File: config.mk
export PLATFORM = asap7
export DESIGN_NAME = menu_input_controller
export DESIGN_NICKNAME = d
export VERILOG_FILES = /design/src/rtl/menu_input_controller.sv
export SDC_FILE = /design/constraint.sdc
export NUM_CORES = 1
export LEC_CHECK = 0
export BUFFER_PORTS_ARGS = -buffer_cell BUFx2_ASAP7_75t_R
export CORE_MARGIN = 1.2
export CORE_UTILIZATION = 50
export CORNER = BC
export CTS_BUF_LIST = BUFx2_ASAP7_75t_R BUFx4_ASAP7_75t_R BUFx8_ASAP7_75t_R
export DETAILED_ROUTE_END_ITERATION = 7
export PLACE_DENSITY = 0.7
export SLEW_MARGIN = 20
export SYNTH_ARGS = -nofsm -noshare
export SYNTH_HDL_FRONTEND = slang
export SYNTH_SLANG_ARGS = --single-unit
File: constraint.sdc
# times in ps, capacitances in fF
create_clock -name Clock -period 380 [get_ports Clock]
set_input_delay 57 -clock Clock [delete_from_list [all_inputs] [get_ports Clock]]
set_output_delay 57 -clock Clock [all_outputs]
set_load 1 [all_outputs]
File: src/rtl/menu_input_controller.sv
// Menu input controller: synchronizes and debounces four push buttons, turns
// debounced presses into one-cycle events and steps a small browse/edit FSM
// that drives the display Selector code and the Increment strobe.
// Optional feature macro: MENU_AUTO_REPEAT_EN (auto-repeat of the Inc key).
module menu_input_controller #(
    parameter int DEBOUNCE_CYCLES = 500000,
    parameter int NUM_MENUS       = 8,
    parameter int REPEAT_DELAY    = 25000000,
    parameter int REPEAT_PERIOD   = 10000000
) (
    input  logic       Clock,
    input  logic       Reset,
    input  logic       KeyNext_n,
    input  logic       KeyPrev_n,
    input  logic       KeySel_n,
    input  logic       KeyInc_n,
    output logic [7:0] Selector,
    output logic       Increment,
    output logic       EditMode
);

    localparam int              CW        = (DEBOUNCE_CYCLES > 1) ? $clog2(DEBOUNCE_CYCLES + 1) : 1;
    localparam logic [CW-1:0]   DB_LAST   = CW'(DEBOUNCE_CYCLES - 1);
    localparam logic [7:0]      LAST_MENU = 8'(NUM_MENUS - 1);
    localparam logic [7:0]      SEL_PERS  = 8'd20;
    localparam logic [7:0]      SEL_AREA  = 8'd21;

    // Key index: 0 Next, 1 Prev, 2 Sel, 3 Inc (all active low at the pins)
    typedef enum logic [1:0] {BROWSE, EDIT_PERSON, EDIT_AREA} state_t;

    logic [3:0]    w_raw;
    logic [3:0]    r_sync1, r_sync2, r_db, r_evt, r_lock;
    logic [1:0]    r_svld;
    logic [CW-1:0] r_cnt [4];
    state_t        r_state, w_state_n;
    logic [7:0]    w_sel_n;
    logic          w_inc_n;
    logic          w_next, w_prev, w_sel, w_inc, w_rpt;

    assign w_raw = {KeyInc_n, KeySel_n, KeyPrev_n, KeyNext_n};

    // Two-flop synchronizers, per-key debounce counters and press-event pulses.
    // r_lock suppresses the press of a key that was held through reset until
    // the synchronized input has been seen released; r_svld marks when the
    // synchronizer holds real samples again after reset.
    always_ff @(posedge Clock) begin
        if (Reset) begin
            r_sync1 <= '1;
            r_sync2 <= '1;
            r_db    <= '1;
            r_evt   <= '0;
            r_lock  <= '1;
            r_svld  <= '0;
            for (int k = 0; k < 4; k++) r_cnt[k] <= '0;
        end else begin
            r_sync1 <= w_raw;
            r_sync2 <= r_sync1;
            r_svld  <= {r_svld[0], 1'b1};
            for (int k = 0; k < 4; k++) begin
                r_evt[k] <= 1'b0;
                if (r_svld[1] && r_sync2[k]) r_lock[k] <= 1'b0;
                if (r_sync2[k] == r_db[k]) begin
                    r_cnt[k] <= '0;
                end else if (r_cnt[k] == DB_LAST) begin
                    r_cnt[k] <= '0;
                    r_db[k]  <= r_sync2[k];
                    r_evt[k] <= ~r_sync2[k] & ~r_lock[k];
                end else begin
                    r_cnt[k] <= r_cnt[k] + 1'b1;
                end
            end
        end
    end

    // Simultaneous Next and Prev cancel each other
    assign w_next = r_evt[0] & ~r_evt[1];
    assign w_prev = r_evt[1] & ~r_evt[0];
    assign w_sel  = r_evt[2];
    assign w_inc  = r_evt[3] | w_rpt;

`ifdef MENU_AUTO_REPEAT_EN
    logic [31:0] r_rcnt, w_rlim;
    logic        r_rarm, r_rfirst, r_rpt;

    // r_rcnt counts cycles since the last Inc event/repeat; the first repeat
    // waits REPEAT_DELAY, later ones REPEAT_PERIOD
    assign w_rlim = r_rfirst ? 32'(REPEAT_DELAY - 1) : 32'(REPEAT_PERIOD - 1);

    // Auto-repeat timer: armed by an accepted Inc press in an edit state,
    // dropped on release, state exit or reset
    always_ff @(posedge Clock) begin
        if (Reset) begin
            r_rcnt   <= '0;
            r_rarm   <= 1'b0;
            r_rfirst <= 1'b0;
            r_rpt    <= 1'b0;
        end else begin
            r_rpt <= 1'b0;
            if (r_evt[3] && !r_evt[2] && r_state != BROWSE) begin
                r_rarm   <= 1'b1;
                r_rfirst <= 1'b1;
                r_rcnt   <= 32'd1;
            end else if (r_rarm && !r_db[3] && r_state != BROWSE) begin
                if (r_rcnt == w_rlim) begin
                    r_rpt    <= 1'b1;
                    r_rcnt   <= '0;
                    r_rfirst <= 1'b0;
                end else begin
                    r_rcnt <= r_rcnt + 32'd1;
                end
            end else begin
                r_rarm   <= 1'b0;
                r_rfirst <= 1'b0;
                r_rcnt   <= '0;
            end
        end
    end

    assign w_rpt = r_rpt;
`else
    // No repeat timer: the repeat parameters only appear in this constant-false term
    assign w_rpt = (REPEAT_DELAY < 0) && (REPEAT_PERIOD < 0);
`endif

    // Next-state, next-Selector and Increment decode; Sel beats Inc
    always_comb begin
        w_state_n = r_state;
        w_sel_n   = Selector;
        w_inc_n   = 1'b0;
        case (r_state)
            BROWSE: begin
                if (w_sel) begin
                    if (Selector == 8'd4) begin
                        w_state_n = EDIT_PERSON;
                        w_sel_n   = SEL_PERS;
                    end else if (Selector == 8'd5) begin
                        w_state_n = EDIT_AREA;
                        w_sel_n   = SEL_AREA;
                    end
                end else if (w_next) begin
                    w_sel_n = (Selector >= LAST_MENU) ? 8'd0 : Selector + 8'd1;
                end else if (w_prev) begin
                    w_sel_n = (Selector == 8'd0) ? LAST_MENU : Selector - 8'd1;
                end
            end
            EDIT_PERSON: begin
                if (w_sel) begin
                    w_state_n = BROWSE;
                    w_sel_n   = 8'd4;
                end else begin
                    w_inc_n = w_inc;
                end
            end
            EDIT_AREA: begin
                if (w_sel) begin
                    w_state_n = BROWSE;
                    w_sel_n   = 8'd5;
                end else begin
                    w_inc_n = w_inc;
                end
            end
            default: begin
                w_state_n = BROWSE;
                w_sel_n   = 8'd0;
            end
        endcase
    end

    // State and registered outputs
    always_ff @(posedge Clock) begin
        if (Reset) begin
            r_state   <= BROWSE;
            Selector  <= 8'd0;
            Increment <= 1'b0;
            EditMode  <= 1'b0;
        end else begin
            r_state   <= w_state_n;
            Selector  <= w_sel_n;
            Increment <= w_inc_n;
            EditMode  <= (w_state_n != BROWSE);
        end
    end

endmodule

File: asap7_excerpts/config.mk
# From asap7/config.mk (excerpt)
# The design's config.mk overrides what is set with ?=.
export DONT_USE_CELLS          = *x1p*_ASAP7* *xp*_ASAP7*
export DONT_USE_CELLS          += SDF* ICG*
export MIN_ROUTING_LAYER       ?= M2
export MIN_CLK_ROUTING_LAYER   ?= M4
export MAX_ROUTING_LAYER       ?= M7
File: asap7_excerpts/tech.lef
# From asap7/lef/asap7_tech_1x_201209.lef (excerpt)
LAYER M1
  TYPE ROUTING ;
  DIRECTION VERTICAL ;
  PITCH 0.036 ;
  WIDTH 0.018 ;
END M1
LAYER M2
  TYPE ROUTING ;
  DIRECTION HORIZONTAL ;
  WIDTH 0.018 ;
  PITCH 0.045 0.036 ;
END M2
LAYER M3
  TYPE ROUTING ;
  DIRECTION VERTICAL ;
  PITCH 0.036 ;
  WIDTH 0.018 ;
END M3
LAYER M4
  TYPE ROUTING ;
  DIRECTION HORIZONTAL ;
  PITCH 0.048 ;
  WIDTH 0.024 ;
END M4
LAYER M5
  TYPE ROUTING ;
  DIRECTION VERTICAL ;
  PITCH 0.048 ;
  WIDTH 0.024 ;
END M5
LAYER M6
  TYPE ROUTING ;
  DIRECTION HORIZONTAL ;
  PITCH 0.064 ;
  WIDTH 0.032 ;
END M6
LAYER M7
  TYPE ROUTING ;
  DIRECTION VERTICAL ;
  PITCH 0.064 ;
  WIDTH 0.032 ;
  TYPE ROUTING ;
  DIRECTION VERTICAL ;
END M7
# From asap7/lef/asap7sc7p5t_28_R_1x_220121a.lef (excerpt)
SITE asap7sc7p5t
  CLASS CORE ;
  SIZE 0.054 BY 0.270 ;
END asap7sc7p5t
File: asap7_excerpts/setRC.tcl
# From asap7/setRC.tcl (excerpt)
# Resistance in kohm and capacitance in fF, per um of wire. Final timing uses extracted values instead.
set_layer_rc -layer M2 -resistance 4.62311E-02 -capacitance 1.84542E-01
set_layer_rc -layer M3 -resistance 3.63251E-02 -capacitance 1.53955E-01
set_layer_rc -layer M4 -resistance 2.03083E-02 -capacitance 1.89434E-01
set_layer_rc -layer M5 -resistance 1.93005E-02 -capacitance 1.71593E-01
set_layer_rc -layer M6 -resistance 1.18619E-02 -capacitance 1.76146E-01
set_layer_rc -layer M7 -resistance 1.25311E-02 -capacitance 1.47030E-01
set_wire_rc -signal -resistance 3.23151E-02 -capacitance 1.73323E-01
set_wire_rc -clock -resistance 5.13971E-02 -capacitance 1.44549E-01
File: asap7_excerpts/cells.lib
/* An excerpt, not the whole library; the values are those that the flow read. It holds, for a
   selection of cell families, the type with the most instances after synthesis. It also covers part
   of the worst setup path after layout. Some of that path's arcs have their delay table, in full.
   Further tables are examples, with their first few index points only. Units and nominal
   conditions, the same in each file, are given once. Everything else is left out. */
/* asap7/lib/NLDM/asap7sc7p5t_INVBUF_RVT_FF_nldm_220122.lib.gz */
library (asap7sc7p5t_INVBUF_RVT_FF_nldm_211120) {
  delay_model : table_lookup;
  capacitive_load_unit (1,ff);
  leakage_power_unit : "1pW";
  time_unit : "1ps";
  voltage_unit : "1V";
  input_threshold_pct_fall : 50;
  input_threshold_pct_rise : 50;
  nom_temperature : 0;
  nom_voltage : 0.77;
  output_threshold_pct_fall : 50;
  output_threshold_pct_rise : 50;
  slew_lower_threshold_pct_fall : 10;
  slew_lower_threshold_pct_rise : 10;
  slew_upper_threshold_pct_fall : 90;
  slew_upper_threshold_pct_rise : 90;
  operating_conditions (PVT_0P77V_0C) {
    process : 1;
    temperature : 0;
    voltage : 0.77;
  }
  cell (INVx1_ASAP7_75t_R) {
    area : 0.04374;
    leakage_power () {
      value : 32.6162;
    }
    pin (Y) {
      direction : output;
      function : "!A";
    }
    pin (A) {
      direction : input;
      capacitance : 0.683716;
    }
  }
}
/* asap7/lib/NLDM/asap7sc7p5t_SIMPLE_RVT_FF_nldm_211120.lib.gz */
library (asap7sc7p5t_SIMPLE_RVT_FF_nldm_250407) {
  lu_table_template (delay_template_7x7) {
    variable_1 : input_net_transition;
    variable_2 : total_output_net_capacitance;
  }
  power_lut_template (power_template_7x7) {
    variable_1 : input_transition_time;
    variable_2 : total_output_net_capacitance;
  }
  cell (AND2x2_ASAP7_75t_R) {
    area : 0.08748;
    pin (Y) {
      direction : output;
      function : "(A * B)";
      timing () {
        related_pin : "B";
        timing_sense : positive_unate;
        timing_type : combinational;
        cell_rise (delay_template_7x7) {
          index_1 ("5, 10, 20, 40, 80, 160, 320");
          index_2 ("1.44, 2.88, 5.76, 11.52, 23.04, 46.08, 92.16");
          values ( \
            "14.5526, 17.064, 21.3821, 29.3052, 44.6323, 75.0805, 135.871", \
            "16.0074, 18.5079, 22.8394, 30.7643, 46.0984, 76.553, 137.348", \
            "18.674, 21.1732, 25.5252, 33.439, 48.7714, 79.2408, 140.036", \
            "22.2, 24.7497, 29.1523, 37.1895, 52.5519, 83.0027, 143.811", \
            "26.787, 29.3834, 33.8191, 41.8233, 57.2419, 87.7866, 148.593", \
            "32.2677, 35.0826, 39.6322, 47.6557, 62.9111, 93.4601, 154.605", \
            "38.3376, 41.5458, 46.4652, 54.6509, 69.957, 100.328, 161.188" \
          );
        }
      }
    }
    pin (A) {
      direction : input;
      capacitance : 0.565527;
    }
    pin (B) {
      direction : input;
      capacitance : 0.577011;
    }
  }
  cell (AND3x1_ASAP7_75t_R) {
    area : 0.08748;
    cell_leakage_power : 64.4823;
    leakage_power () {
      value : 64.4823;
    }
    pin (Y) {
      direction : output;
      function : "(A * B * C)";
      internal_power () {
        related_pin : "C";
        rise_power (power_template_7x7) {
          index_1 ("5, 10, 20");
          index_2 ("0.72, 1.44, 2.88");
          values ( \
            "0.362125, 0.371959, 0.383826", \
            "0.351447, 0.361175, 0.373079", \
            "0.34154, 0.347904, 0.358508" \
          );
        }
      }
    }
    pin (A) {
      direction : input;
      capacitance : 0.653322;
    }
    pin (B) {
      direction : input;
      capacitance : 0.612447;
    }
    pin (C) {
      direction : input;
      capacitance : 0.645417;
    }
  }
  cell (NAND2x1_ASAP7_75t_R) {
    area : 0.08748;
    cell_leakage_power : 73.0228;
    leakage_power () {
      value : 73.0228;
    }
    pin (Y) {
      direction : output;
      function : "(!A) + (!B)";
    }
    pin (A) {
      direction : input;
      capacitance : 1.07898;
    }
    pin (B) {
      direction : input;
      capacitance : 1.08055;
    }
  }
  cell (OR2x2_ASAP7_75t_R) {
    area : 0.08748;
    cell_leakage_power : 106.799;
    leakage_power () {
      value : 106.799;
    }
    pin (Y) {
      direction : output;
      function : "(A) + (B)";
    }
    pin (A) {
      direction : input;
      capacitance : 0.574119;
    }
    pin (B) {
      direction : input;
      capacitance : 0.572042;
    }
  }
  cell (OR4x2_ASAP7_75t_R) {
    area : 0.11664;
    pin (Y) {
      direction : output;
      function : "(A) + (B) + (C) + (D)";
      timing () {
        related_pin : "C";
        timing_sense : positive_unate;
        timing_type : combinational;
        cell_fall (delay_template_7x7) {
          index_1 ("5, 10, 20, 40, 80, 160, 320");
          index_2 ("1.44, 2.88, 5.76, 11.52, 23.04, 46.08, 92.16");
          values ( \
            "31.1404, 34.4198, 39.6615, 48.251, 63.0678, 90.5529, 144.235", \
            "32.0426, 35.3186, 40.5636, 49.1541, 63.989, 91.433, 145.147", \
            "33.772, 37.0467, 42.2917, 50.8846, 65.7045, 93.1941, 146.891", \
            "37.1491, 40.4303, 45.6838, 54.2735, 69.1358, 96.5985, 150.297", \
            "42.4906, 45.891, 51.3268, 60.1022, 75.159, 102.717, 156.422", \
            "51.7701, 55.3121, 60.8943, 69.8834, 85.1029, 112.961, 166.775", \
            "67.8466, 71.6508, 77.6112, 86.9934, 102.537, 130.508, 184.479" \
          );
        }
      }
    }
    pin (A) {
      direction : input;
      capacitance : 0.656953;
    }
    pin (B) {
      direction : input;
      capacitance : 0.61397;
    }
    pin (C) {
      direction : input;
      capacitance : 0.611683;
    }
    pin (D) {
      direction : input;
      capacitance : 0.629715;
    }
  }
}
/* asap7/lib/NLDM/asap7sc7p5t_SEQ_RVT_FF_nldm_220123.lib */
library (asap7sc7p5t_SEQ_RVT_FF_nldm_220123) {
  lu_table_template (delay_template_7x7) {
    variable_1 : input_net_transition;
    variable_2 : total_output_net_capacitance;
  }
  power_lut_template (passive_power_template_7x1) {
    variable_1 : input_transition_time;
  }
  cell (DFFHQNx1_ASAP7_75t_R) {
    area : 0.2916;
    leakage_power () {
      value : 150.698;
    }
    pin (QN) {
      direction : output;
      function : "IQN";
      timing () {
        related_pin : "CLK";
        timing_sense : non_unate;
        timing_type : rising_edge;
        cell_fall (delay_template_7x7) {
          index_1 ("5, 10, 20, 40, 80, 160, 320");
          index_2 ("0.72, 1.44, 2.88, 5.76, 11.52, 23.04, 46.08");
          values ( \
            "32.221, 35.789, 41.5655, 50.4255, 65.2031, 92.4605, 145.878", \
            "33.746, 37.3171, 43.095, 51.954, 66.7169, 93.9906, 147.409", \
            "36.461, 40.0331, 45.8049, 54.6668, 69.46, 96.7046, 150.123", \
            "40.3932, 43.9543, 49.7248, 58.5865, 73.3693, 100.627, 154.045", \
            "45.564, 49.1282, 54.8955, 63.7651, 78.5317, 105.809, 159.231", \
            "52.3004, 55.8437, 61.6145, 70.4879, 85.2735, 112.537, 165.966", \
            "60.604, 64.1543, 69.9242, 78.7897, 93.5819, 120.861, 174.31" \
          );
        }
      }
    }
    pin (CLK) {
      direction : input;
      capacitance : 0.52201;
      internal_power () {
        when : "(!D * !QN)";
        fall_power (passive_power_template_7x1) {
          index_1 ("5, 10, 20");
          values ( \
            "0.729938, 0.724046, 0.718802" \
          );
        }
      }
    }
    pin (D) {
      direction : input;
      capacitance : 0.62135;
    }
    ff (IQN,IQNN) {
      clocked_on : "CLK";
      next_state : "!D";
    }
  }
}
# --- Cells and area after synthesis, for the excerpt's cell types ---
synth_cell_usage:
  columns: ["cell_type", "n", "area_um2"]
  rows:
  - ["DFFHQNx1", 110, 32.076]
  - ["AND3x1", 64, 5.599]
  - ["NAND2x1", 62, 5.424]
  - ["INVx1", 40, 1.750]
  - ["AND2x2", 27, 2.362]
  - ["OR2x2", 24, 2.100]
  - ["OR4x2", 2, 0.233]
  - ["other types (24)", 205, 21.943]
  - ["all cells", 534, 71.486]

# --- Worst setup path after layout, arc by arc ---
# Extracted parasitics: loads include the wires, and delays are computed at the effective capacitance, not at the whole load.
layout_path_start:
  kind: "reg2reg"
  launch_clock_arrival_ps: 49.7
layout_arcs:
  columns: ["cell_type", "arc", "edge_in_out", "wire_delay_in_ps", "input_slew_ps", "load_cap_fF", "arc_delay_ps"]
  rows:
  - ["DFFHQNx1", "CLK -> QN", "rise -> fall", 0.0, 22.8, 5.01, 52.7]
  - ["OR5x1", "A -> Y", "fall -> fall", 0.2, 36.4, 3.97, 43.8]
  - ["OR4x2", "C -> Y", "fall -> fall", 0.4, 29.4, 6.20, 44.0]
  - ["OR5x1", "D -> Y", "fall -> fall", 1.2, 26.0, 5.60, 50.5]
  - ["XOR2x2", "B -> Y", "fall -> rise", 0.5, 37.3, 0.63, 30.7]
  - ["AND2x2", "B -> Y", "rise -> rise", 0.0, 7.0, 0.78, 14.0]
layout_capture:
  arrival_ps: 287.9
  required_time_ps: 425.0
  path_slack_ps: 137.1

==> reports/qor.txt <==
status = finished, final reports clean
chip width = 14.36 um
Slew headroom = 0.7340
GRT overflow = 0
crit-path max cell delay = 53 ps
RSZ-0062 raised after global routing = no
Max-cap violations = 0
clk slew on worst S/H paths = 24 ps
# diodes = 0
Core ar. = 137.9 sq um
most common library cells after synthesis = DFFHQNx1 (110), AND3x1 (64), NAND2x1 (62)
fin util = 0.5466
Avg Vias per Cell = 7.103
Max Root-Sink Buffers = 2
number of synthesized register bits = 110
global-route wire length before repair = 1789 um
crit path DAT = 288 ps
post-CTS resize count = 0
gr usage total = 0.06301
Critical Path Start Type = flop
largest area contributor in the netlist = DFFHQNx1
Slowest-stage cell, CP = DFFHQNx1
hpwl dp = 731.5 um
Num CTS Buffers = 9
clock skew = 3.912 ps
worst setup path class = flop to flop
GPL Wtd Cong = 0.5253
area of the multi-input gates = 36.32 sq um
Peak VDD IR = 3.179 mV
worst path cell trace = OR5x1 > OR4x2 > OR5x1 > XOR2x2 > AND2x2
worst hold start = KeyNext_n
clock latency on the worst-skew pair = 51 ps
most numerous cell in the Yosys netlist = DFFHQNx1
Root Driver = BUFx4
IO buf count = 15
routed wl M4 = 58 um
DRC viols = 0
Post-Syn Area = 71.49 sq um
area grow syn2layout = 5.466%
vias in the first global route = 4280
leading cell types by total area after synthesis = DFFHQNx1 (45%), AND3x1 (7.8%), NAND2x1 (7.6%), AND4x1 (4.3%), AND2x2 (3.3%)
Die Area = 206.1 sq um
Synth warnings = 1
CTS H-tree lvls = 3
worst reg2reg setup slack = 137 ps
fin. max-slew vios = 0
I/O pins = 16
number of distinct library cells after synthesis = 31
Yosys top cell area share = 0.4487
CP dominant cell by count = OR5x1
cells on worst reg2reg path = 5
final setup fails = 0
Static Leak = 46.69 nW
f_max = 4.117 GHz
Starting Density = 0.5183
cts hold-fix bufs = 0
register area share after synthesis = 0.4487
Num Clock Sinks = 110
Final Critical Period = 242.9 ps
filler instances = 694
actual slew at the worst max-slew pin = 85.13 ps
total number of vias = 4503
Reg area = 32.08 sq um
reg2reg start = r_cnt[0][0]
Hold Violations, Final = 0
die height = 14.36 um
nets = 549
Top Family by Delay on Critical Path = simple AND/OR/NAND/NOR gates
worst r2r dst = r_cnt[0][16]
worst min path class = input port to flop
1st-iter DRT viols = 148
Net Count, Synth = 540
Synth Flop Type = DFFHQNx1
Final ANT Viol Nets = 0
mean area per synthesized cell = 0.1339 sq um
Total Wirelength = 1042 um
hold path depth = 2
critical path required time = 425 ps
setup bufs post-CTS = 0
P per Cell Area = 9020 mW/mm^2
setup TNS = 0 ps
Buf/Inv on CP = 0
Setup crit end kind = flop
Syn Inst Count = 534
period utilisation layout = 0.6392
Async SR Flop Fraction = 0
largest net degree at the start of global routing = 19
routed length on M3 = 520 um
CTS tree = done
DRT Pass-1 Iters = 4
DR WL/cell = 1.644 um
WHS Endpoint = r_sync1[0]
routed length on M2 = 448 um
worst-path maximum fanout = 8
share of layout cells above drive strength 1 = 0.2245
Row Count = 43
-- registers in the layout, summed over array words and instances (netlist names) --
register   flops
r_db           4
EditMode       1
r_sync2        4
r_lock         4
Selector       8
r_sync1        4
Increment      1
r_cnt         76
r_state        2
r_evt          4
r_svld         2
-- cells by family (layout without fill, tap and decap cells) --
| kind of cell | after synthesis | in the layout | synth area share |
|---|---|---|---|
| simple gates | 294 | 294 | 0.3843 |
| flops | 110 | 110 | 0.4487 |
| buf+inv | 58 | 72 | 0.04324 |
| compound gates | 53 | 53 | 0.08117 |
| xor+xnor | 19 | 19 | 0.04263 |
-- metrics by stage --
stage	instances	worst slack, ps	total power (W)	area, sq um	hold WS [ps]
after floorplan	534	145.6	0.0004688	71.49	30.38
after global placement	618	126.6	0.0004709	73.83	30.88
after detailed placement	618	123.2	0.0004710	73.83	30.90
after CTS	634	137.5	0.0006841	75.39	16.77
after global routing	634	130.7	0.0006956	75.39	14.99
final	634	137.1	0.0006800	75.39	17.80
-- cell type report --
cell class,count,share of cell area
clock buffer,10,0.01315
clock inverter,6,0.007542
inverter,40,0.02321
multi-input combinational,366,0.4817
sequential,110,0.4254
tap,86,0.03326
timing repair buffer,16,0.01566
-- power breakdown --
group	internal (W)	switching (W)	leakage (nW)
clock	0.0000725	0.000155	1.17
combinational	0.00000597	0.00000756	27.9
sequential	0.000436	0.00000361	17.6
-- cell usage in the layout (no fill, tap or decap), types with 9 or more instances in the layout --
cell      netlist  layout
AO21x1         13      13
XOR2x2         14      14
OR4x1          18      18
OAI21x1        19      19
NAND2x1        62      62
NOR2x1         18      18
OR3x1          21      21
AND4x1         30      30
BUFx4           0       9
AND3x1         64      64
OR2x2          24      24
BUFx2          16      16
AND2x2         27      27
DFFHQNx1      110     110
OR5x1          12      12
INVx1          40      40
-- worst max path at each step --
stage                      startpoint            to  slack [ps]  cells after the start
after floorplan           r_cnt[0][0]  r_cnt[0][16]         146                      6
after global placement          Reset  r_cnt[0][17]         127                      6
after detailed placement        Reset  r_cnt[0][17]         123                      6
after CTS                 r_cnt[0][0]  r_cnt[0][16]         138                      5
after global routing      r_cnt[0][0]  r_cnt[0][16]         131                      5
final                     r_cnt[0][0]  r_cnt[0][16]         137                      5
-- metal layers --
metal	track usage	up-vias	share of wire
M1	-	1882	-
M2	0.1412	2456	0.43
M3	0.1279	144	0.50
M4	0.02520	21	0.056
M5	0.01166	0	0.013
M6	0	0	0
M7	0	-	0
(Power assumes the default switching activity.)
